==> src/rtl/alu_result_fifo.sv <==
// rtl/alu_result_fifo.sv - in-order result FIFO between the ALU and writeback
//
// Captures each accepted ALU result {Z, FLAGS, DEST} into a DEPTH-entry FIFO
// and presents the head entry to writeback over a valid/ready handshake.
// Also accumulates sticky flags and a saturating upstream stall counter.
//
// Ports:
//   CLOCK, RESET         rising-edge clock, asynchronous active-high reset
//   IN_VALID/IN_READY    upstream handshake (IN_READY from registered state only)
//   Z, FLAGS, DEST       result word, {N,Z,C,V} flags, destination tag
//   OUT_VALID/OUT_READY  downstream handshake
//   OUT_DATA/FLAGS/DEST  head entry, zero while OUT_VALID is low
//   COUNT                current occupancy
//   STICKY_FLAGS         OR of flags of all entries accepted since last clear
//   CLEAR_STICKY         clear sticky flags (a same-cycle push still ORs in)
//   STALL_CNT            cycles with IN_VALID & !IN_READY, saturating

module alu_result_fifo #(
    parameter int DEPTH = 4,
    parameter int WIDTH = 32
) (
    input  logic                     CLOCK,
    input  logic                     RESET,
    input  logic                     IN_VALID,
    output logic                     IN_READY,
    input  logic [WIDTH-1:0]         Z,
    input  logic [3:0]               FLAGS,
    input  logic [4:0]               DEST,
    output logic                     OUT_VALID,
    input  logic                     OUT_READY,
    output logic [WIDTH-1:0]         OUT_DATA,
    output logic [3:0]               OUT_FLAGS,
    output logic [4:0]               OUT_DEST,
    output logic [$clog2(DEPTH):0]   COUNT,
    output logic [3:0]               STICKY_FLAGS,
    input  logic                     CLEAR_STICKY,
    output logic [15:0]              STALL_CNT
);

    localparam int AW = $clog2(DEPTH);
    localparam int EW = WIDTH + 9;
    localparam logic [AW:0] FULL_COUNT = (AW + 1)'(DEPTH);

    logic [EW-1:0] mem [DEPTH];
    logic [AW-1:0] wr_ptr;
    logic [AW-1:0] rd_ptr;
    logic [AW:0]   count;
    logic [3:0]    sticky;
    logic [15:0]   stall_cnt;
    logic [EW-1:0] head;
    logic          push;
    logic          pop;

    // Ready depends only on registered occupancy, so a pop while full
    // cannot open the input in the same cycle.
    assign IN_READY  = (count < FULL_COUNT);
    assign OUT_VALID = (count != '0);
    assign push      = IN_VALID & IN_READY;
    assign pop       = OUT_VALID & OUT_READY;

    // Storage is not reset; stale contents are hidden by the output mask.
    always_ff @(posedge CLOCK) begin
        if (push) begin
            mem[wr_ptr] <= {Z, FLAGS, DEST};
        end
    end

    always_ff @(posedge CLOCK or posedge RESET) begin
        if (RESET) begin
            wr_ptr    <= '0;
            rd_ptr    <= '0;
            count     <= '0;
            sticky    <= 4'b0000;
            stall_cnt <= 16'h0000;
        end else begin
            if (push) begin
                wr_ptr <= wr_ptr + 1'b1;
            end
            if (pop) begin
                rd_ptr <= rd_ptr + 1'b1;
            end
            if (push && !pop) begin
                count <= count + 1'b1;
            end else if (pop && !push) begin
                count <= count - 1'b1;
            end
            // Clear takes effect first, then the pushed flags are ORed in.
            if (CLEAR_STICKY) begin
                sticky <= push ? FLAGS : 4'b0000;
            end else if (push) begin
                sticky <= sticky | FLAGS;
            end
            if (IN_VALID && !IN_READY && stall_cnt != 16'hFFFF) begin
                stall_cnt <= stall_cnt + 16'd1;
            end
        end
    end

    assign head         = mem[rd_ptr];
    assign OUT_DATA     = OUT_VALID ? head[EW-1:9] : '0;
    assign OUT_FLAGS    = OUT_VALID ? head[8:5]    : 4'b0000;
    assign OUT_DEST     = OUT_VALID ? head[4:0]    : 5'b00000;
    assign COUNT        = count;
    assign STICKY_FLAGS = sticky;
    assign STALL_CNT    = stall_cnt;

endmodule

==> config.mk <==
export PLATFORM = asap7
export DESIGN_NAME = alu_result_fifo
export DESIGN_NICKNAME = d
export VERILOG_FILES = /design/src/rtl/alu_result_fifo.sv
export SDC_FILE = /design/constraint.sdc
export NUM_CORES = 1
export LEC_CHECK = 0
export BUFFER_PORTS_ARGS = -buffer_cell BUFx2_ASAP7_75t_R
export CAP_MARGIN = 10
export CORE_MARGIN = 1
export CORE_UTILIZATION = 45
export CORNER = TC
export CTS_BUF_LIST = BUFx16f_ASAP7_75t_R
export CTS_CLUSTER_DIAMETER = 25
export DETAILED_ROUTE_END_ITERATION = 10
export PLACE_DENSITY = 0.66
export SYNTH_ARGS = -nofsm -noshare
export SYNTH_HDL_FRONTEND = slang
export SYNTH_SLANG_ARGS = --single-unit
export TNS_END_PERCENT = 10
==> constraint.sdc <==
# times in ps, capacitances in fF
create_clock -name CLOCK -period 370 [get_ports CLOCK]
set_input_delay 74 -clock CLOCK [delete_from_list [all_inputs] [get_ports CLOCK]]
set_output_delay 74 -clock CLOCK [all_outputs]
set_load 2 [all_outputs]
==> asap7_excerpts/config.mk <==
# Some lines of asap7/config.mk
# The design's config.mk overrides what is set with ?=.
export DONT_USE_CELLS          = *x1p*_ASAP7* *xp*_ASAP7*
export DONT_USE_CELLS          += SDF* ICG*
export MIN_ROUTING_LAYER       ?= M2
export MIN_CLK_ROUTING_LAYER   ?= M4
export MAX_ROUTING_LAYER       ?= M7
==> asap7_excerpts/tech.lef <==
# Some lines of asap7/lef/asap7_tech_1x_201209.lef
LAYER M2
  TYPE ROUTING ;
  DIRECTION HORIZONTAL ;
  WIDTH 0.018 ;
  PITCH 0.045 0.036 ;
END M2
LAYER M3
  TYPE ROUTING ;
  DIRECTION VERTICAL ;
  PITCH 0.036 ;
  WIDTH 0.018 ;
END M3
LAYER M4
  TYPE ROUTING ;
  DIRECTION HORIZONTAL ;
  PITCH 0.048 ;
  WIDTH 0.024 ;
END M4
LAYER M5
  TYPE ROUTING ;
  DIRECTION VERTICAL ;
  PITCH 0.048 ;
  WIDTH 0.024 ;
END M5
LAYER M6
  TYPE ROUTING ;
  DIRECTION HORIZONTAL ;
  PITCH 0.064 ;
  WIDTH 0.032 ;
END M6
LAYER M7
  TYPE ROUTING ;
  DIRECTION VERTICAL ;
  PITCH 0.064 ;
  WIDTH 0.032 ;
  TYPE ROUTING ;
  DIRECTION VERTICAL ;
END M7
# Some lines of asap7/lef/asap7sc7p5t_28_R_1x_220121a.lef
SITE asap7sc7p5t
  CLASS CORE ;
  SIZE 0.054 BY 0.270 ;
END asap7sc7p5t
==> asap7_excerpts/setRC.tcl <==
# Some lines of asap7/setRC.tcl
# Resistance in kohm and capacitance in fF, per um of wire. Final timing uses extracted values instead.
set_layer_rc -layer M2 -resistance 4.62311E-02 -capacitance 1.84542E-01
set_layer_rc -layer M3 -resistance 3.63251E-02 -capacitance 1.53955E-01
set_layer_rc -layer M4 -resistance 2.03083E-02 -capacitance 1.89434E-01
set_layer_rc -layer M5 -resistance 1.93005E-02 -capacitance 1.71593E-01
set_layer_rc -layer M6 -resistance 1.18619E-02 -capacitance 1.76146E-01
set_layer_rc -layer M7 -resistance 1.25311E-02 -capacitance 1.47030E-01
set_wire_rc -signal -resistance 3.23151E-02 -capacitance 1.73323E-01
set_wire_rc -clock -resistance 5.13971E-02 -capacitance 1.44549E-01
==> asap7_excerpts/cells.lib <==
/* Parts of the Liberty data used for synthesis and timing (excerpt, values as in the source). It
   holds, for a selection of cell families, the type with the most instances after synthesis of the
   first run. It also covers part of the worst setup path after synthesis of the first run. Delay
   tables are given for some arcs of that path, cut to the rows and columns near its slews and
   loads. Where several tables fit an arc's edges, the slowest sets its delay; tables that set no
   delay on this path are left out. The other tables are samples, cut to their first index points.
   All files have the units and conditions of the first. Everything else is left out. */
/* asap7/lib/NLDM/asap7sc7p5t_AO_RVT_TT_nldm_211120.lib.gz */
library (asap7sc7p5t_AO_RVT_TT_nldm_211120) {
  delay_model : table_lookup;
  capacitive_load_unit (1,ff);
  leakage_power_unit : "1pW";
  time_unit : "1ps";
  voltage_unit : "1V";
  nom_temperature : 25;
  nom_voltage : 0.7;
  operating_conditions (PVT_0P7V_25C) {
    process : 1;
    temperature : 25;
    voltage : 0.7;
  }
  cell (AO21x1_ASAP7_75t_R) {
    area : 0.08748;
    leakage_power () {
      value : 121.333;
    }
    pin (Y) {
      direction : output;
      function : "(A1 * A2) + (B)";
      max_capacitance : 46.08;
    }
    pin (A1) {
      direction : input;
      capacitance : 0.556025;
    }
    pin (A2) {
      direction : input;
      capacitance : 0.57002;
    }
    pin (B) {
      direction : input;
      capacitance : 0.570737;
    }
  }
}
/* asap7/lib/NLDM/asap7sc7p5t_INVBUF_RVT_TT_nldm_220122.lib.gz */
library (asap7sc7p5t_INVBUF_RVT_TT_nldm_211120) {
  lu_table_template (delay_template_7x7_x1) {
    variable_1 : input_net_transition;
    variable_2 : total_output_net_capacitance;
  }
  cell (BUFx6f_ASAP7_75t_R) {
    area : 0.1458;
    pin (Y) {
      direction : output;
      function : "A";
      max_capacitance : 184.32;
      timing () {
        related_pin : "A";
        timing_sense : positive_unate;
        timing_type : combinational;
        cell_rise (delay_template_7x7_x1) {
          index_1 ("20, 40");
          index_2 ("2.88, 5.76, 11.52");
          values ( \
            "19.7255, 22.1322, 26.3731", \
            "24.7103, 27.1907, 31.4782" \
          );
        }
      }
    }
    pin (A) {
      direction : input;
      capacitance : 1.20287;
    }
  }
}
/* asap7/lib/NLDM/asap7sc7p5t_OA_RVT_TT_nldm_211120.lib.gz */
library (asap7sc7p5t_OA_RVT_TT_nldm_211120) {
  lu_table_template (delay_template_7x7_x1) {
    variable_1 : input_net_transition;
    variable_2 : total_output_net_capacitance;
  }
  cell (OAI21x1_ASAP7_75t_R) {
    area : 0.11664;
    pin (Y) {
      direction : output;
      function : "(!A1 * !A2) + (!B)";
      max_capacitance : 46.08;
      timing () {
        related_pin : "A1";
        timing_sense : negative_unate;
        timing_type : combinational;
        cell_rise (delay_template_7x7_x1) {
          index_1 ("20, 40");
          index_2 ("0.72, 1.44, 2.88, 5.76");
          values ( \
            "14.9952, 18.023, 23.7343, 34.8714", \
            "19.4931, 23.4895, 30.292, 41.7025" \
          );
        }
      }
    }
    pin (A1) {
      direction : input;
      capacitance : 1.1124;
    }
    pin (A2) {
      direction : input;
      capacitance : 0.952497;
    }
    pin (B) {
      direction : input;
      capacitance : 1.25069;
    }
  }
}
/* asap7/lib/NLDM/asap7sc7p5t_SEQ_RVT_TT_nldm_220123.lib */
library (asap7sc7p5t_SEQ_RVT_TT_nldm_220123) {
  lu_table_template (delay_template_7x7) {
    variable_1 : input_net_transition;
    variable_2 : total_output_net_capacitance;
  }
  power_lut_template (passive_power_template_7x1) {
    variable_1 : input_transition_time;
  }
  cell (DFFASRHQNx1_ASAP7_75t_R) {
    area : 0.37908;
    pin (QN) {
      direction : output;
      function : "IQN";
      max_capacitance : 46.08;
      timing () {
        related_pin : "CLK";
        timing_sense : non_unate;
        timing_type : rising_edge;
        cell_fall (delay_template_7x7) {
          index_1 ("5, 10");
          index_2 ("0.72, 1.44, 2.88");
          values ( \
            "52.3163, 58.133, 67.2161", \
            "54.0278, 59.8579, 68.9454" \
          );
        }
      }
    }
    pin (CLK) {
      direction : input;
      capacitance : 0.462899;
    }
    pin (D) {
      direction : input;
      capacitance : 0.561679;
    }
    pin (RESETN) {
      direction : input;
      capacitance : 0.73979;
    }
    pin (SETN) {
      direction : input;
      capacitance : 1.07945;
    }
    ff (IQN,IQNN) {
      clear : "!SETN";
      clocked_on : "CLK";
      next_state : "!D";
      preset : "!RESETN";
    }
  }
  cell (DFFHQNx1_ASAP7_75t_R) {
    area : 0.2916;
    leakage_power () {
      value : 229.737;
    }
    pin (QN) {
      direction : output;
      function : "IQN";
      max_capacitance : 46.08;
    }
    pin (CLK) {
      direction : input;
      capacitance : 0.474736;
      internal_power () {
        when : "(!D * !QN)";
        fall_power (passive_power_template_7x1) {
          index_1 ("5, 10, 20");
          values ( \
            "0.573837, 0.570405, 0.564506" \
          );
        }
      }
    }
    pin (D) {
      direction : input;
      capacitance : 0.558822;
    }
    ff (IQN,IQNN) {
      clocked_on : "CLK";
      next_state : "!D";
    }
  }
}
/* asap7/lib/NLDM/asap7sc7p5t_SIMPLE_RVT_TT_nldm_211120.lib.gz */
library (asap7sc7p5t_SIMPLE_RVT_TT_nldm_211120) {
  lu_table_template (delay_template_7x7_x1) {
    variable_1 : input_net_transition;
    variable_2 : total_output_net_capacitance;
  }
  cell (NOR2x1_ASAP7_75t_R) {
    area : 0.08748;
    leakage_power () {
      value : 82.0628;
    }
    pin (Y) {
      direction : output;
      function : "(!A * !B)";
      max_capacitance : 46.08;
    }
    pin (A) {
      direction : input;
      capacitance : 1.00136;
    }
    pin (B) {
      direction : input;
      capacitance : 1.01718;
    }
  }
  cell (OR3x1_ASAP7_75t_R) {
    area : 0.08748;
    pin (Y) {
      direction : output;
      function : "(A) + (B) + (C)";
      max_capacitance : 46.08;
      timing () {
        related_pin : "C";
        timing_sense : positive_unate;
        timing_type : combinational;
        cell_rise (delay_template_7x7_x1) {
          index_1 ("10, 20");
          index_2 ("1.44, 2.88");
          values ( \
            "19.159, 25.0419", \
            "22.2542, 28.1275" \
          );
        }
      }
    }
    pin (A) {
      direction : input;
      capacitance : 0.591509;
    }
    pin (B) {
      direction : input;
      capacitance : 0.553062;
    }
    pin (C) {
      direction : input;
      capacitance : 0.553348;
    }
  }
  cell (OR5x1_ASAP7_75t_R) {
    area : 0.11664;
    pin (Y) {
      direction : output;
      function : "(A) + (B) + (C) + (D) + (E)";
      max_capacitance : 46.08;
      timing () {
        related_pin : "D";
        timing_sense : positive_unate;
        timing_type : combinational;
        cell_fall (delay_template_7x7_x1) {
          index_1 ("10, 20, 40, 80");
          index_2 ("0.72, 1.44, 2.88, 5.76");
          values ( \
            "45.8259, 50.3696, 57.6235, 69.4994", \
            "47.8468, 52.3726, 59.6515, 71.5095", \
            "51.3961, 55.9351, 63.1926, 75.0521", \
            "56.8545, 61.5112, 68.937, 80.9289" \
          );
        }
      }
    }
    pin (A) {
      direction : input;
      capacitance : 0.516661;
    }
    pin (B) {
      direction : input;
      capacitance : 0.469667;
    }
    pin (C) {
      direction : input;
      capacitance : 0.468006;
    }
    pin (D) {
      direction : input;
      capacitance : 0.468636;
    }
    pin (E) {
      direction : input;
      capacitance : 0.505944;
    }
  }
  cell (XNOR2x1_ASAP7_75t_R) {
    area : 0.17496;
    pin (Y) {
      direction : output;
      function : "(A * B) + (!A * !B)";
      max_capacitance : 46.08;
      timing () {
        related_pin : "B";
        timing_sense : positive_unate;
        timing_type : combinational;
        when : "A";
        cell_rise (delay_template_7x7_x1) {
          index_1 ("5, 10, 20, 40");
          index_2 ("0.72, 1.44, 2.88");
          values ( \
            "19.3658, 21.4455, 24.9626", \
            "20.511, 22.589, 26.14", \
            "22.8288, 24.8575, 28.4191", \
            "26.5616, 28.6793, 32.3506" \
          );
        }
      }
    }
    pin (A) {
      direction : input;
      capacitance : 1.51956;
    }
    pin (B) {
      direction : input;
      capacitance : 1.51635;
    }
  }
}
=== The excerpt's cells in the synthesized netlist of the first run ===
{| class="wikitable"
|+ Instances and area
! cell type !! number !! total area (sq um)
|-
| NOR2x1 || 169 || 14.784
|-
| AO21x1 || 166 || 14.522
|-
| DFFHQNx1 || 164 || 47.822
|-
| DFFASRHQNx1 || 27 || 10.235
|-
| OR3x1 || 7 || 0.612
|-
| OAI21x1 || 5 || 0.583
|-
| XNOR2x1 || 4 || 0.700
|-
| OR5x1 || 3 || 0.350
|-
| BUFx6f || 1 || 0.146
|-
| other types (20) || 436 || 36.567
|-
| all cells || 982 || 126.321
|}

=== Worst setup path after synthesis of the first run, arc by arc ===
No wires, ideal clock.

* Kind: register -> register
* Launch clock arrival: 0.0 ps

{| class="wikitable"
|+ Arcs
! cell type !! pins !! edge in and out !! slew at the input (ps) !! load (fF) !! arc delay (ps)
|-
| DFFASRHQNx1 || CLK -> QN || rise -> fall || 0.0 || 2.84 || 65.3
|-
| OR5x1 || D -> Y || fall -> fall || 37.9 || 2.65 || 61.7
|-
| OR5x1 || D -> Y || fall -> fall || 30.0 || 3.17 || 62.6
|-
| OAI21x1 || A1 -> Y || fall -> rise || 33.7 || 2.25 || 25.4
|-
| BUFx6f || A -> Y || rise -> rise || 31.8 || 9.01 || 27.5
|-
| OR3x1 || C -> Y || rise -> rise || 18.0 || 1.51 || 21.9
|-
| XNOR2x1 || B -> Y || rise -> rise || 17.2 || 0.56 || 21.7
|}

* Data arrival time: 286.1 ps
* Required time: 343.0 ps
* Path slack: 56.9 ps

==> results of run 1 <==
[final cells by class]
class	count	area, um^2	area share [%]
Multi-Input combinational cell	608	60.1	40.0
Inverter	113	4.94	3.29
Timing Repair Buffer	143	14.4	9.57
Clock buffer	18	5.77	3.84
Tie cell	27	1.18	0.786
Clock inverter	14	2.32	1.54
Sequential cell	191	58.1	38.6
Tap cell	122	3.56	2.37
[per-layer routing]
metal  share of wire (%)  track usage, %
M2                    42            19.3
M3                    45            15.1
M4                   7.9            2.99
M5                   4.4            2.81
M6                     0               0
M7                     0               0
[worst max-delay path, stage by stage (launching register included)]
cell and delay, ps:
DFFASRHQNx1 66, BUFx6f 28, BUFx12f 20, BUFx16f 21
NAND2x2 8, OA211x2 35, OA21x2 26, BUFx3 20
[worst max-delay path by stage]
stage / from / endpoint / slack (ps) / cells after the start
2_1_floorplan: STALL_CNT[3] / STALL_CNT[7] / 57 / 6
3_3_place_gp: STALL_CNT[3] / STALL_CNT[9] / 45 / 5
3_5_place_dp: STALL_CNT[3] / STALL_CNT[9] / 41 / 5
4_1_cts: rd_ptr[0] / OUT_DATA[17] / 5 / 6
5_1_grt: rd_ptr[0] / OUT_DEST[4] / -2 / 7
6_report: rd_ptr[0] / OUT_FLAGS[1] / 6 / 7
[repair_timing]
item,4_1_cts,5_1_grt
cloned,1,8
pin swaps,0,26
endpoints found under the hold margin,0,0
setup buffers,3,3
setup endpoints to repair,37,21
gates resized for setup,0,68
[where the power goes]
part | leakage [nW] | switching, mW | internal, mW
sequential | 42.6 | 0.257 | 1.17
clock | 11.0 | 0.279 | 0.356
combinational | 67.5 | 0.783 | 1.05
total | 121 | 1.32 | 2.58
[cells in the final DEF (no fill, tap or decap), types with 33 or more instances in the layout]
master,synthesis,final
DFFHQNx1,164,164
AO21x1,166,166
INVx1,113,114
NOR2x1,169,169
OA211x2,82,82
BUFx2,68,95
OA21x2,49,49
NAND2x1,89,56
NAND2x2,0,33
[stage by stage]
step / util, % / hold WS (ps) / instances
global route: 54.7 / 35.2 / 1236
detailed placement: 49.6 / 62.2 / 1189
global placement: 49.6 / 61.9 / 1189
CTS: 52.7 / 34.3 / 1225
finish: 54.7 / 37.5 / 1236
floorplan: - / 59.1 / 1008
[flip-flops by register name, summed over array words and instances, names as in the netlist]
| signal | cells |
|---|---|
| wr_ptr | 2 |
| rd_ptr | 2 |
| mem | 164 |
| STALL_CNT | 16 |
| COUNT | 3 |
| STICKY_FLAGS | 4 |
[logic make-up after synthesis]
group | count (synthesis)
AO/OA/AOI/OAI | 307
other | 1
buffers and inverters | 182
XOR/XNOR | 12
AND/OR/NAND/NOR | 288
flip-flops | 191
adder cells (fa/ha/maj) | 1
==> results.py, run 1 <==
metrics = {
    "logic_synthesis": {
        "synth-simple-area-share_pct": 20.4,
        "syn-cell-area_um2": 126,
        "post-synth-top-count-cell": "NOR2x1",
        "synth_comb_area_leader": "compound AO/OA/AOI/OAI gates",
        "ys_ff_latch": 191,
        "synth_fa_ha_area_share_pct": 0.162,
        "yosysSeqAreaShare_pct": 46.0,
        "ys_types": 29,
        "synth_largest_area_cell": "DFFHQNx1",
        "synth_common_cells": "NOR2x1, AO21x1, DFFHQNx1",
        "synthCells": 982,
        "yosys-top-cells-area": "DFFHQNx1, NOR2x1, AO21x1",
        "synth_area_per_cell_um2": 0.129,
        "yosysTopAreaCellShare_pct": 37.9,
        "synth-compound-area-share_pct": 23.9,
        "synthFlopType": "DFFHQNx1",
        "synth-xor-area-share_pct": 1.57,
        "async_flop_share_pct": 14.1,
        "yosysWarnings": 1,
    },
    "route": {
        "final_antenna_net_count": 0,
        "wire_per_inst_um": 1.95,
        "wl_m2_mm": 1.02,
        "drtPass1Iterations": 4,
        "routed_wl_mm": 2.41,
        "vias": 8324,
        "wl_m4_um": 191,
        "viasPerCell": 6.73,
        "wl_m3_mm": 1.09,
        "drtIter0Drc": 127,
        "drcViolationCount": 0,
    },
    "grt": {
        "grt_pass1_vias": 7419,
        "overflow": 0,
        "grt.total_usage_pct": 8.14,
        "grt_pass1_wl_mm": 3.68,
        "grt_max_degree": 53,
    },
    "timing": {
        "finalSetupViolCount": 0,
        "fmax_ghz": 2.75,
        "slew_headroom_pct": 27.1,
        "finalCriticalPeriod_ps": 364,
        "report.final.slew_viol_count": 0,
        "rsz0062_at_grt": "yes",
        "worstMarginPinSlew_ps": 233,
        "hold_viol_final": 0,
        "skew_ps": 5.62,
        "setup_slack_ps": 5.85,
        "period_share_pct": 98.4,
        "setup-tns-final_ps": 0,
    },
    "worst_hold_path": {
        "hp-class": "input pin to flip-flop",
        "holdPathEnd": "mem[0][28]",
        "hold-path-cell-count": 2,
        "min_from": "Z[19]",
    },
    "setup_path": {
        "r2r_cells": 5,
        "r2r-start": "STALL_CNT[3]",
        "end_kind": "output pin",
        "critPathRequiredTime_ps": 296,
        "start_kind": "flip-flop",
        "crit-reg2reg-capture": "STALL_CNT[9]",
        "worst-path-max-fanout": 6,
        "r2r_slack_ps": 40,
        "cp.arrival_ps": 290,
        "criticalPathCategory": "flip-flop to output pin",
    },
    "clock_tree": {
        "hold_buffers": 0,
        "clkTransAtPathRegs_ps": 17,
        "cts_buffer_depth": 2,
        "cts-root-buf": "BUFx16f",
        "cts_tree": "done",
        "cts_num_sinks": 191,
        "numCtsBuffers": 17,
        "cts_htree_levels": 4,
        "clk_latency_ps": 62,
    },
    "placed_design": {
        "portBuffers": 111,
        "gp_congestion": 0.515,
        "pre_cts_ws_ps": 40.8,
        "hpwlAfterDp_mm": 1.39,
        "place_area_um2": 136,
    },
    "status": {
        "status": "completed",
    },
    "floorplanning": {
        "die_x_um": 18.8,
        "die_area_um2": 352,
        "die_height_um": 18.8,
        "design.core.area_um2": 275,
        "initial_core_util_pct": 46.0,
        "num_rows": 61,
        "boundaryPins": 112,
    },
    "finish": {
        "antenna_cells": 0,
        "final_layout_size_suffix_gt1_share_pct": 31.9,
        "layout.nets": 1148,
        "fillers": 1453,
        "final_cell_area_um2": 150,
        "area_delta_synth_final_pct": 19.0,
    },
    "power": {
        "fin_total_pwr_mw": 3.90,
        "power_density_nw_per_um2": 25900,
        "p_leak_nw": 121,
        "ir_drop_uv": 11500,
    },
    "flow_run": {
        "cap_violations": 0,
    },
}
No activity file was read; power rests on OpenSTA's default activity.
==> inputs of run 2 (changes only) <==
--- a/config.mk
+++ b/config.mk
@@ -7,6 +7,7 @@
 export LEC_CHECK = 0
 export BUFFER_PORTS_ARGS = -buffer_cell BUFx2_ASAP7_75t_R
 export CAP_MARGIN = 10
+export CORE_ASPECT_RATIO = 1.5
 export CORE_MARGIN = 1
 export CORE_UTILIZATION = 45
 export CORNER = TC
==> run 2 against run 1 <==
Global-route usage decreased by 0.056 points. Clock skew increased by 1.3 ps. Setup slack gained 2.3 ps. Critical path depth shrank 1. Sequential cell count did not move. Sequential power about the same. Wire length is 5.4% lower. Worst hold slack worse by 0.56 ps. Critical path type unchanged. Largest power group unchanged.
==> results.py, run 2 (synthesis results as in run 1) <==
metrics = {
    "setup_path": {
        "critPathRequiredTime_ps": 296,
        "criticalPathCategory": "flip-flop to output pin",
        "start_kind": "flip-flop",
        "worst-path-max-fanout": 31,
        "startpoint": "rd_ptr[0]",
        "cpLargestDelayFamily": "buffers and inverters",
        "r2r_cells": 5,
        "end_kind": "output pin",
        "crit_path_cell_trace": "BUFx3 -> BUFx10 -> NAND2x1 -> OA211x2 -> OA21x2 -> BUFx2",
        "r2r_slack_ps": 36,
        "cp.arrival_ps": 288,
        "crit-reg2reg-capture": "STALL_CNT[9]",
        "r2r-start": "STALL_CNT[3]",
        "cp_num_buf_inv": 3,
        "cpMaxStageDelayCell": "DFFASRHQNx1",
        "cpPeakStageDelay_ps": 61,
    },
    "finish": {
        "layout_commonest_cell": "NOR2x1",
        "antenna_cells": 0,
        "area_delta_synth_final_pct": 14.3,
        "fillers": 1473,
        "layout.nets": 1141,
        "seqCellArea_um2": 58.1,
        "final_layout_size_suffix_gt1_share_pct": 28.4,
        "largest_reg_flops": 164,
        "final_cell_area_um2": 144,
        "final_cell_mix": "NOR2x1, AO21x1, DFFHQNx1",
        "stdcell_count": 1257,
        "final_util_pct": 52.4,
        "multi_input_area_um2": 58.2,
        "top_register": "mem",
    },
    "route": {
        "drcViolationCount": 0,
        "drtIter0Drc": 160,
        "final_antenna_net_count": 0,
        "wire_per_inst_um": 1.81,
        "vias": 8090,
        "viasPerCell": 6.44,
        "drtPass1Iterations": 4,
        "routed_wl_mm": 2.28,
    },
    "clock_tree": {
        "clkTransAtPathRegs_ps": 13,
        "cts_buffer_depth": 2,
        "numCtsBuffers": 17,
        "cts_num_sinks": 191,
        "cts_tree": "done",
        "clk_latency_ps": 61,
        "hold_buffers": 0,
        "cts-root-buf": "BUFx16f",
        "cts_htree_levels": 4,
    },
    "floorplanning": {
        "num_rows": 75,
        "die_area_um2": 353,
        "die_x_um": 15.7,
        "initial_core_util_pct": 45.8,
        "design.core.area_um2": 276,
        "die_height_um": 22.5,
        "boundaryPins": 112,
    },
    "grt": {
        "grt_pass1_wl_mm": 3.65,
        "grt_use_m3_pct": 16.1,
        "globalRoutem4Util_pct": 3.77,
        "busiest_layer": "M2",
        "grt_max_degree": 59,
        "grt_pass1_vias": 7719,
        "m2_usage_pct": 17.1,
        "grt.total_usage_pct": 8.09,
        "overflow": 0,
    },
    "timing": {
        "slew_headroom_pct": 26.1,
        "period_share_pct": 97.8,
        "report.final.slew_viol_count": 0,
        "worstMarginPinSlew_ps": 236,
        "rsz0062_at_grt": "no",
        "skew_ps": 6.92,
        "finalCriticalPeriod_ps": 362,
        "hold_viol_final": 0,
        "setup_slack_ps": 8.11,
        "fmax_ghz": 2.76,
        "timing.hold.ws_ps": 37.0,
        "setup-tns-final_ps": 0,
        "finalSetupViolCount": 0,
    },
    "power": {
        "ir_drop_uv": 6430,
        "fin_total_pwr_mw": 3.64,
        "power_density_nw_per_um2": 25200,
        "p_leak_nw": 113,
    },
    "status": {
        "status": "completed",
    },
    "placed_design": {
        "place_area_um2": 137,
        "place_inst": 1222,
        "gp_congestion": 0.541,
        "pre_cts_ws_ps": 36.0,
        "portBuffers": 111,
        "hpwlAfterDp_mm": 1.45,
    },
    "worst_hold_path": {
        "min_from": "DEST[2]",
        "holdPathEnd": "mem[1][2]",
        "hp-class": "input pin to flip-flop",
        "hold-path-cell-count": 2,
    },
    "flow_run": {
        "cap_violations": 0,
    },
}
==> run 2: changes by cell type in the layout (fill, tap and decap cells not counted), moves of 5 or more <==
cell     delta
NAND2x1    +33
BUFx6f      -6
BUFx2      +16
BUFx16f     -5
NAND2x2    -33
BUFx3       -8
BUFx12f     -5
==> run 2: per-layer routing <==
| metal | vias to the layer above | wire, um |
|---|---|---|
| M7 | - | 0 |
| M6 | 0 | 0 |
| M5 | 0 | 76 |
| M4 | 68 | 199 |
| M3 | 289 | 1100 |
| M2 | 4341 | 897 |
| M1 | 3392 | - |
==> run 2: repair_timing <==
item,4_1_cts,5_1_grt
hold endpoints to repair,0,0
setup buffers,3,0
resized for setup,0,8
endpoints found under the setup margin,41,41
==> run 2: report_power, final <==
part / internal (mW) / switching, mW / total [mW]
clock network: 0.331 / 0.256 / 0.588
registers: 1.17 / 0.237 / 1.41
logic: 0.921 / 0.725 / 1.65
==> run 2: area by class of cell <==
class / count / area share, %
clock buffer: 17 / 3.78
clock inverter: 15 / 0.838
tap: 150 / 3.03
sequential: 191 / 40.2
timing repair buffer: 136 / 7.64
tie: 27 / 0.818
inverter: 113 / 3.42
multi-input combinational: 608 / 40.3
==> run 2: worst max-delay path by stage <==
stage | endpoint | depth (start not counted)
4_1_cts | OUT_DATA[19] | 5
2_1_floorplan | STALL_CNT[7] | 6
6_report | OUT_DATA[17] | 6
3_5_place_dp | STALL_CNT[9] | 5
5_1_grt | OUT_DATA[8] | 6
3_3_place_gp | STALL_CNT[9] | 5
==> inputs of run 3 (changes only) <==
--- a/config.mk
+++ b/config.mk
@@ -15,6 +15,7 @@
 export CTS_CLUSTER_DIAMETER = 25
 export DETAILED_ROUTE_END_ITERATION = 10
 export PLACE_DENSITY = 0.66
+export SETUP_SLACK_MARGIN = 50.0
 export SYNTH_ARGS = -nofsm -noshare
 export SYNTH_HDL_FRONTEND = slang
 export SYNTH_SLANG_ARGS = --single-unit
==> run 3 against run 2 <==
Sequential cell count unchanged. Clock skew decreased by 0.44 ps. Register-to-register slack about the same. Cell area increased by 1.0%. Critical path depth unchanged. Core utilization increased by 0.53 points. Via count increased by 1.3%. Final cell count increased by 0.48%. Clock power about the same. Total power increased by 1.5%. Critical path type unchanged.
==> results.py, run 3 (synthesis results as in run 1) <==
metrics = {
    "power": {
        "seqPwrFrac_pct": 38.1,
        "intPower_mw": 2.46,
        "net-switching-power_mw": 1.24,
        "fin_total_pwr_mw": 3.69,
        "ir_drop_uv": 6290,
        "power_density_nw_per_um2": 25300,
        "p_sw_share_pct": 33.5,
        "p_comb_share_pct": 46.0,
        "p_leak_nw": 115,
        "p_clk_share_pct": 15.9,
    },
    "setup_path": {
        "r2r_cells": 5,
        "critPathRequiredTime_ps": 296,
        "worst-path-max-fanout": 10,
        "criticalPathCategory": "flip-flop to output pin",
        "cp.arrival_ps": 283,
        "end_kind": "output pin",
        "start_kind": "flip-flop",
    },
    "finish": {
        "layout_commonest_cell": "NOR2x1",
        "final_cell_area_um2": 146,
        "top_register": "mem",
        "final_cell_mix": "NOR2x1, AO21x1, DFFHQNx1",
        "area_delta_synth_final_pct": 15.5,
        "seqCellArea_um2": 58.1,
        "largest_reg_flops": 164,
        "multi_input_area_um2": 58.3,
        "antenna_cells": 0,
        "stdcell_count": 1263,
        "layout.nets": 1147,
        "fillers": 1484,
        "final_layout_size_suffix_gt1_share_pct": 29.0,
    },
    "placed_design": {
        "hpwlAfterDp_mm": 1.45,
        "portBuffers": 111,
        "gp_congestion": 0.541,
        "place_inst": 1222,
        "place_area_um2": 137,
    },
    "floorplanning": {
        "num_rows": 75,
        "die_x_um": 15.7,
        "initial_core_util_pct": 45.8,
        "die_height_um": 22.5,
        "die_area_um2": 353,
        "boundaryPins": 112,
        "design.core.area_um2": 276,
    },
    "timing": {
        "rsz0062_at_grt": "yes",
        "skew_ps": 6.48,
        "finalSetupViolCount": 0,
        "fmax_ghz": 2.80,
        "report.final.slew_viol_count": 0,
        "hold_viol_final": 0,
        "period_share_pct": 96.6,
        "slew_headroom_pct": 26.0,
        "finalCriticalPeriod_ps": 357,
        "setup-tns-final_ps": 0,
        "worstMarginPinSlew_ps": 237,
        "timing.hold.ws_ps": 37.0,
    },
    "clock_tree": {
        "numCtsBuffers": 17,
        "cts-root-buf": "BUFx16f",
        "clkTransAtPathRegs_ps": 13,
        "hold_buffers": 0,
        "cts_tree": "done",
        "cts_num_sinks": 191,
        "cts_htree_levels": 4,
        "cts_buffer_depth": 2,
        "clk_latency_ps": 61,
    },
    "worst_hold_path": {
        "hp-class": "input pin to flip-flop",
        "hold-path-cell-count": 2,
    },
    "grt": {
        "grt.total_usage_pct": 8.17,
        "grt_max_degree": 59,
        "grt_pass1_wl_mm": 3.68,
        "grt_pass1_vias": 7750,
        "overflow": 0,
    },
    "route": {
        "wl_m2_um": 925,
        "wl_m3_mm": 1.13,
        "viasPerCell": 6.49,
        "wire_per_inst_um": 1.85,
        "drtIter0Drc": 160,
        "vias": 8198,
        "wl_m4_um": 200,
        "drtPass1Iterations": 4,
        "routed_wl_mm": 2.34,
        "final_antenna_net_count": 0,
        "drcViolationCount": 0,
    },
    "status": {
        "status": "completed",
    },
    "flow_run": {
        "cap_violations": 0,
    },
}
## run 3: cell count changes in the layout (fill, tap and decap cells not counted)
cell and delta:
BUFx12f +2, BUFx10 -2, NAND2x1 -3, BUFx8 +2, BUFx16f +1, BUFx6f +4, BUFx3 -1, NAND2x2 +3
## run 3: cell type report
cell class	count	share of cell area, %
Timing Repair Buffer	142	8.44
Multi-Input combinational cell	608	40.0
Clock buffer	17	3.74
Tie cell	27	0.810
Inverter	113	3.39
Sequential cell	191	39.8
Clock inverter	15	0.830
Tap cell	150	3.00
## run 3: what timing repair did
| action | in CTS | in global routing |
|---|---|---|
| endpoints found under the setup margin | 54 | 55 |
| setup buffers | 5 | 0 |
| resized for setup | 19 | 6 |
| gates cloned | 2 | 2 |
## run 3: path summary, 6_finish.rpt
check,from,end,slack [ps]
setup / recovery,rd_ptr[0],OUT_DEST[1],13
hold / removal,DEST[2],mem[1][2],37
setup reg to reg,STALL_CNT[3],STALL_CNT[9],36
hold reg to reg,STALL_CNT[11],STALL_CNT[11],64
max in group asynchronous,RESET,STALL_CNT[1],254
min in group asynchronous,RESET,STICKY_FLAGS[3],65
## run 3: through the flow
stage,setup WS [ps],util [%]
floorplan,56.9,-
global placement,40.1,49.8
detailed placement,36.0,49.8
CTS,14.5,52.8
global route,3.73,52.9
finish,12.7,52.9
## run 3: layer usage
metal  track usage, %  part of all wire, %  vias up
M4               3.64                  8.6       65
M2               17.3                   40     4414
M1                  -                    -     3404
M3               16.3                   49      315
M6                  0                    0        0
M7                  0                    0        -
M5               2.73                  3.2        0
## run 3: power by group through the flow
| stage | clock network, mW | logic, mW | registers, mW |
|---|---|---|---|
| floorplan | 0 | 1.35 | 1.41 |
| global placement | 0 | 1.63 | 1.43 |
| detailed placement | 0 | 1.64 | 1.43 |
| CTS | 0.597 | 1.70 | 1.41 |
| global route | 0.615 | 1.79 | 1.43 |
| finish | 0.588 | 1.70 | 1.41 |
## run 3: worst max-delay path, cell delays in order, from the launching register on
cell and delay (ps):
DFFASRHQNx1 65, BUFx6f 30, BUFx8 33, NAND2x1 10
OA211x2 36, OA21x2 24, BUFx2 21
